===== config.mk =====
export PLATFORM = ihp-sg13g2
export DESIGN_NAME = fmc_bus_frontend
export DESIGN_NICKNAME = d
export VERILOG_FILES = /design/src/rtl/fmc_pkg.sv /design/src/rtl/fmc_bus_frontend_sync_edge.sv /design/src/rtl/fmc_bus_frontend.sv
export SDC_FILE = /design/constraint.sdc
export NUM_CORES = 1
export LEC_CHECK = 0
export BUFFER_PORTS_ARGS = -buffer_cell sg13g2_buf_2
export CAP_MARGIN = 20
export CORE_MARGIN = 20
export CORE_UTILIZATION = 37
export CTS_BUF_LIST = sg13g2_buf_16
export DETAILED_ROUTE_END_ITERATION = 16
export PLACE_DENSITY_LB_ADDON = 0.2
export SLEW_MARGIN = 20
export SYNTH_ARGS = -nofsm -noshare
export SYNTH_HDL_FRONTEND = slang
export SYNTH_SLANG_ARGS = --single-unit

===== constraint.sdc =====
create_clock -name clk -period 1.4 [get_ports clk]
set_clock_uncertainty 0.1 [all_clocks]
set_input_delay 0.14 -clock clk [delete_from_list [all_inputs] [get_ports clk]]
set_output_delay 0.14 -clock clk [all_outputs]
set_load 0.02 [all_outputs]

===== src/rtl/fmc_pkg.sv =====
// Shared definitions for the FMC bus front end: default widths, FSM states and address range check.
package fmc_pkg;

  localparam int unsigned FMC_DATA_W      = 16;
  localparam int unsigned FMC_ADDR_W      = 4;
  localparam int unsigned FMC_SYNC_STAGES = 2;

  typedef enum logic [2:0] {
    S_IDLE = 3'd0,
    S_ADDR = 3'd1,
    S_DATA = 3'd2,
    S_WR   = 3'd3,
    S_RD   = 3'd4,
    S_HOLD = 3'd5,
    S_ERR  = 3'd6
  } fmc_state_t;

  // True when every bit above the decoded channel index is zero.
  function automatic logic addr_in_range(input logic [31:0] addr, input int unsigned addr_w);
    return (addr >> addr_w) == 32'd0;
  endfunction

endpackage


===== src/rtl/fmc_bus_frontend_sync_edge.sv =====
// N-stage synchroniser for one asynchronous control; rise/fall are registered and line up with sync.
module fmc_sync_edge #(
  parameter int unsigned STAGES  = 2,
  parameter logic        RST_VAL = 1'b1
) (
  input  logic clk,
  input  logic rst,
  input  logic din,
  output logic sync,
  output logic rise,
  output logic fall
);

  logic [STAGES-1:0] chain;

  // Edges come from the last two stages so each pulse coincides with the new synced level.
  always_ff @(posedge clk) begin
    if (rst) begin
      chain <= {STAGES{RST_VAL}};
      rise  <= 1'b0;
      fall  <= 1'b0;
    end else begin
      chain <= {chain[STAGES-2:0], din};
      rise  <= chain[STAGES-2] & ~chain[STAGES-1];
      fall  <= ~chain[STAGES-2] & chain[STAGES-1];
    end
  end

  assign sync = chain[STAGES-1];

endmodule


===== src/rtl/fmc_bus_frontend.sv =====
// STM32 FMC multiplexed-bus front end: synchronises the bus, decodes write/read cycles
// for the register bank and drives the AD pad direction.
module fmc_bus_frontend
  import fmc_pkg::*;
#(
  parameter int unsigned DATA_W      = FMC_DATA_W,
  parameter int unsigned ADDR_W      = FMC_ADDR_W,
  parameter int unsigned SYNC_STAGES = FMC_SYNC_STAGES
) (
  input  logic              clk,
  input  logic              rst,
  input  logic              fpga_nl_nadv,
  input  logic              fpga_cs_ne1,
  input  logic              fpga_wr_nwe,
  input  logic              fpga_rd_noe,
  input  logic [DATA_W-1:0] fpga_db_in,
  output logic [DATA_W-1:0] fpga_db_out,
  output logic              fpga_db_oe,
  output logic              wr_stb,
  output logic [ADDR_W-1:0] wr_addr,
  output logic [DATA_W-1:0] wr_data,
  output logic              rd_req,
  output logic [ADDR_W-1:0] rd_addr,
  input  logic [DATA_W-1:0] rd_data,
  output logic              bus_err
);

  logic cs_s, cs_rise, cs_fall;
  logic nadv_s, nadv_rise, nadv_fall;
  logic nwe_s, nwe_rise, nwe_fall;
  logic noe_s, noe_rise, noe_fall;
  logic unused_edges;

  fmc_sync_edge #(.STAGES(SYNC_STAGES), .RST_VAL(1'b1)) u_sync_cs (
    .clk(clk), .rst(rst), .din(fpga_cs_ne1), .sync(cs_s), .rise(cs_rise), .fall(cs_fall)
  );
  fmc_sync_edge #(.STAGES(SYNC_STAGES), .RST_VAL(1'b1)) u_sync_nadv (
    .clk(clk), .rst(rst), .din(fpga_nl_nadv), .sync(nadv_s), .rise(nadv_rise), .fall(nadv_fall)
  );
  fmc_sync_edge #(.STAGES(SYNC_STAGES), .RST_VAL(1'b1)) u_sync_nwe (
    .clk(clk), .rst(rst), .din(fpga_wr_nwe), .sync(nwe_s), .rise(nwe_rise), .fall(nwe_fall)
  );
  fmc_sync_edge #(.STAGES(SYNC_STAGES), .RST_VAL(1'b1)) u_sync_noe (
    .clk(clk), .rst(rst), .din(fpga_rd_noe), .sync(noe_s), .rise(noe_rise), .fall(noe_fall)
  );

  assign unused_edges = cs_rise ^ cs_fall ^ nadv_fall ^ noe_rise;

  // Data bus delay matches the control synchronisers so db_s lines up with the synced edges.
  logic [SYNC_STAGES-1:0][DATA_W-1:0] db_pipe;
  logic [DATA_W-1:0]                  db_s;

  always_ff @(posedge clk) begin
    if (rst) begin
      db_pipe <= '0;
    end else begin
      db_pipe <= {db_pipe[SYNC_STAGES-2:0], fpga_db_in};
    end
  end

  assign db_s = db_pipe[SYNC_STAGES-1];

  fmc_state_t        state;
  logic [ADDR_W-1:0] addr;
  logic [DATA_W-1:0] data_hold;
  logic              rd_wait;
  logic              oe_reg;

  always_ff @(posedge clk) begin
    if (rst) begin
      state       <= S_IDLE;
      addr        <= '0;
      data_hold   <= '0;
      rd_wait     <= 1'b0;
      oe_reg      <= 1'b0;
      fpga_db_out <= '0;
      wr_stb      <= 1'b0;
      wr_addr     <= '0;
      wr_data     <= '0;
      rd_req      <= 1'b0;
      rd_addr     <= '0;
      bus_err     <= 1'b0;
    end else begin
      wr_stb  <= 1'b0;
      rd_req  <= 1'b0;
      bus_err <= 1'b0;
      // Chip select going high ends any cycle silently.
      if (state != S_IDLE && cs_s) begin
        state   <= S_IDLE;
        oe_reg  <= 1'b0;
        rd_wait <= 1'b0;
      end else begin
        case (state)
          S_IDLE: begin
            oe_reg <= 1'b0;
            if (!cs_s && !nadv_s) state <= S_ADDR;
          end
          S_ADDR: begin
            if (nadv_rise) begin
              addr <= db_s[ADDR_W-1:0];
              if (addr_in_range(32'(db_s), ADDR_W)) begin
                state <= S_DATA;
              end else begin
                bus_err <= 1'b1;
                state   <= S_ERR;
              end
            end
          end
          S_DATA: begin
            if (!nwe_s && !noe_s) begin
              bus_err <= 1'b1;
              state   <= S_ERR;
            end else if (nwe_fall) begin
              data_hold <= db_s;
              state     <= S_WR;
            end else if (noe_fall) begin
              rd_req  <= 1'b1;
              rd_addr <= addr;
              rd_wait <= 1'b0;
              state   <= S_RD;
            end
          end
          // data_hold keeps the last sample taken while NWE was low.
          S_WR: begin
            if (nwe_rise) begin
              wr_stb  <= 1'b1;
              wr_addr <= addr;
              wr_data <= data_hold;
              state   <= S_HOLD;
            end else if (!nwe_s) begin
              data_hold <= db_s;
            end
          end
          S_RD: begin
            if (!rd_wait) begin
              rd_wait <= 1'b1;
            end else begin
              fpga_db_out <= rd_data;
              oe_reg      <= 1'b1;
              rd_wait     <= 1'b0;
              state       <= S_HOLD;
            end
          end
          S_HOLD, S_ERR: begin
          end
          default: state <= S_IDLE;
        endcase
      end
    end
  end

  // Raw pins release the pad immediately, without synchroniser delay.
  assign fpga_db_oe = oe_reg & ~fpga_cs_ne1 & ~fpga_rd_noe;

endmodule


==> reports/results.tsv <==
stage	metric	value	unit
global_route	global-route usage over all layers	5.67	%
sta	Final setup viols	0	
sta	Slew Limit Fails	0	
drt	DR vias/cell	4.95	
setup_path	critical path cell sequence	buf_2 -> nor3_1 -> nand2b_1 -> nand2_2 -> mux2_1 -> nor2b_1	
setup_path	Critical path origin	state[0]	
setup_path	Worst path depth	6	
drt	Pre-Repair DR Iteration Count	4	
setup_path	Critical-path top delay cell	dfrbpq_1	
setup_path	Setup CP Type	reg -> reg	
drt	final WL	14600	um
sta	unrepaired setup endpoints after global routing	no	
final_layout	most frequent cells in the layout	dfrbpq_1, tiehi, nand2_1	
global_route	first-pass GRT wire length	23600	um
global_route	largest net degree at the start of global routing	17	
sta	Fmax	771	MHz
setup_path	worst-path maximum fanout	8	
global_route	antenna violations before repair	0	
setup_path	FF-to-FF Start	state[0]	
setup_path	CP required	1390	ps
synth	register area share after synthesis	65.4	%
floorplan	die height	191	um
sta	fin crit period	1300	ps
setup_path	Arrival @ worst endpoint	1290	ps
synth	warnings from Yosys	1	
synth	Primary FF master, synth	dfrbpq_1	
placement	post-placement worst setup slack	107	ps
final_layout	antenna cells	0	
worst_hold_path	type of the tightest min-delay check	reg -> reg	
clock_tree	H-tree levels	4	
clock_tree	clock slew at reported path FFs	30	ps
floorplan	die extent in x	191	um
final_layout	P&R area growth vs syn	34.9	%
clock_tree	clk sinks	112	
placement	dpl hpwl	11300	um
sta	TNS Setup	0	ps
final_layout	Layout Nets	733	
drt	Routed Antenna Nets	0	
drt	post-detailed-route wirelength per cell	21.1	um
placement	RePlAce Congestion	0.559	
synth	Syn Std Cell Area	8390	um^2
setup_path	Buf/Inv on CP	1	
sta	Final Hold Viols	0	
worst_hold_path	worst hold stages	1	
clock_tree	clock insertion delay at the later pin of the skew report	220	ps
sta	final hold slack	157	ps
clock_tree	total CTS buffers	17	
setup_path	Top Family by Delay on Critical Path	simple AND/OR/NAND/NOR gates	
global_route	total congestion overflow	0	
floorplan	core area	22100	um^2
global_route	GR Metal4 Demand/Resource	0.0495	%
run_status	run status	finished, violations left	
placement	IO buf count	81	
global_route	routing usage on Metal2	14.0	%
clock_tree	Root Driver	buf_16	
sta	Final Cycle Share	92.6	%
power_and_ir_drop	Final Total Pwr	0.00763	W
drt	DR vias	3429	
setup_path	crit path launch type	register	
drt	DRC Markers	0	
floorplan	# rows	39	
worst_hold_path	worst hold start	u_sync_nadv.chain[1]	
floorplan	Die ar.	36300	um^2
sta	min setup slack post-route	103	ps
power_and_ir_drop	PwrDens	674	nW/um^2
final_layout	share of layout cells above drive strength 1	16.9	%
sta	max-fanout violation count	1	
setup_path	crit-path max cell delay	220	ps
clock_tree	CTS tree	built	
final_layout	final core occ	51.1	%
synth	Synth cell types	32	
power_and_ir_drop	leakage	742	nW
global_route	Metal3 Usage GRT	9.14	%
synth	post-synthesis register bit count	112	
setup_path	R2R depth	6	
clock_tree	CTS max path bufs	2	
global_route	Top Usage Layer GRT	Metal2	
floorplan	n_taps	0	
setup_path	CP endpoint kind	register	
sta	slew margin rel.	88.9	%
synth	Syn Inst Count	438	
floorplan	Initial Util	37.9	%
sta	actual slew at the worst max-slew pin	278	ps
floorplan	Ports	82	
synth	Syn Area/Cell	19.1	um^2
global_route	number of global-route vias before repair	3775	
job	Max Cap Violations	0	
drt	Detailed Route Iter0 Violations	139	
power_and_ir_drop	Max VDD drop	15.9	mV
run_status	failing checks	max-fanout violations	
area by class of cell:
type	count	area, um^2
sequential	112	5490
multi-input combinational	290	2550
clock buffer	17	771
timing repair buffer	155	1650
fill	1244	10800
inverter	7	38.1
tie	112	813
metal layers:
layer | wire, um | vias to the layer above | share of wire (%)
Metal3 | 6650 | 26 | 45
Metal5 | 0 | - | 0
Metal1 | - | 1917 | -
Metal2 | 7820 | 1486 | 53
Metal4 | 148 | 0 | 1.0
metrics by stage:
stage,instances,area (um^2)
global placement,639,9920
global route,693,11300
finish,693,11300
CTS,691,11300
floorplan,549,9190
detailed placement,639,9920
kinds of logic after synthesis:
| group | count (synthesis) | synth area share, % |
|---|---|---|
| other | 1 | 0.0865 |
| flip-flops | 112 | 65.4 |
| AND/OR/NAND/NOR | 214 | 21.2 |
| multiplexers | 5 | 1.08 |
| XOR/XNOR | 1 | 0.173 |
| buffers and inverters | 35 | 4.22 |
| AO/OA/AOI/OAI | 70 | 7.79 |
what timing repair did:
item	in CTS	in global routing
setup endpoints to repair	0	3
setup buffers	0	0
endpoints found under the hold margin	35	2
hold buffers	35	2
gates resized for setup	0	2
Yosys cell counts (4+ instances only):
library cell / number / area share (%)
nand2b_1: 10 / 1.1
nor4_1: 9 / 1.2
nor2_1: 11 / 0.95
nor2b_1: 41 / 4.4
or2_1: 11 / 1.2
buf_8: 5 / 1.4
buf_2: 9 / 0.97
nor3_1: 6 / 0.65
buf_1: 12 / 1.0
o21ai_1: 5 / 0.54
dfrbpq_1: 112 / 65
nand2_1: 110 / 9.5
and2_1: 4 / 0.43
a21oi_1: 60 / 6.5
inv_1: 7 / 0.45
mux2_1: 5 / 1.1
power breakdown:
group / total, W / switching (W) / internal [W]
Combinational: 0.000560 / 0.000278 / 0.000282
Clock: 0.00260 / 0.000844 / 0.00175
Sequential: 0.00447 / 0.0000417 / 0.00443
worst reg2reg max path: stages (launching register included):
cell	delay [ps]
dfrbpq_1	220
buf_2	140
nor3_1	180
nand2b_1	140
nand2_2	120
mux2_1	170
nor2b_1	100
final timing paths:
| kind | endpoint | slack (ps) |
|---|---|---|
| max | rd_addr[3] | 100 |
| min | u_sync_nadv.rise | 160 |
| max reg2reg | rd_addr[3] | 100 |
| min reg2reg | u_sync_nadv.rise | 160 |
No activity file was read; power rests on OpenSTA's default activity.
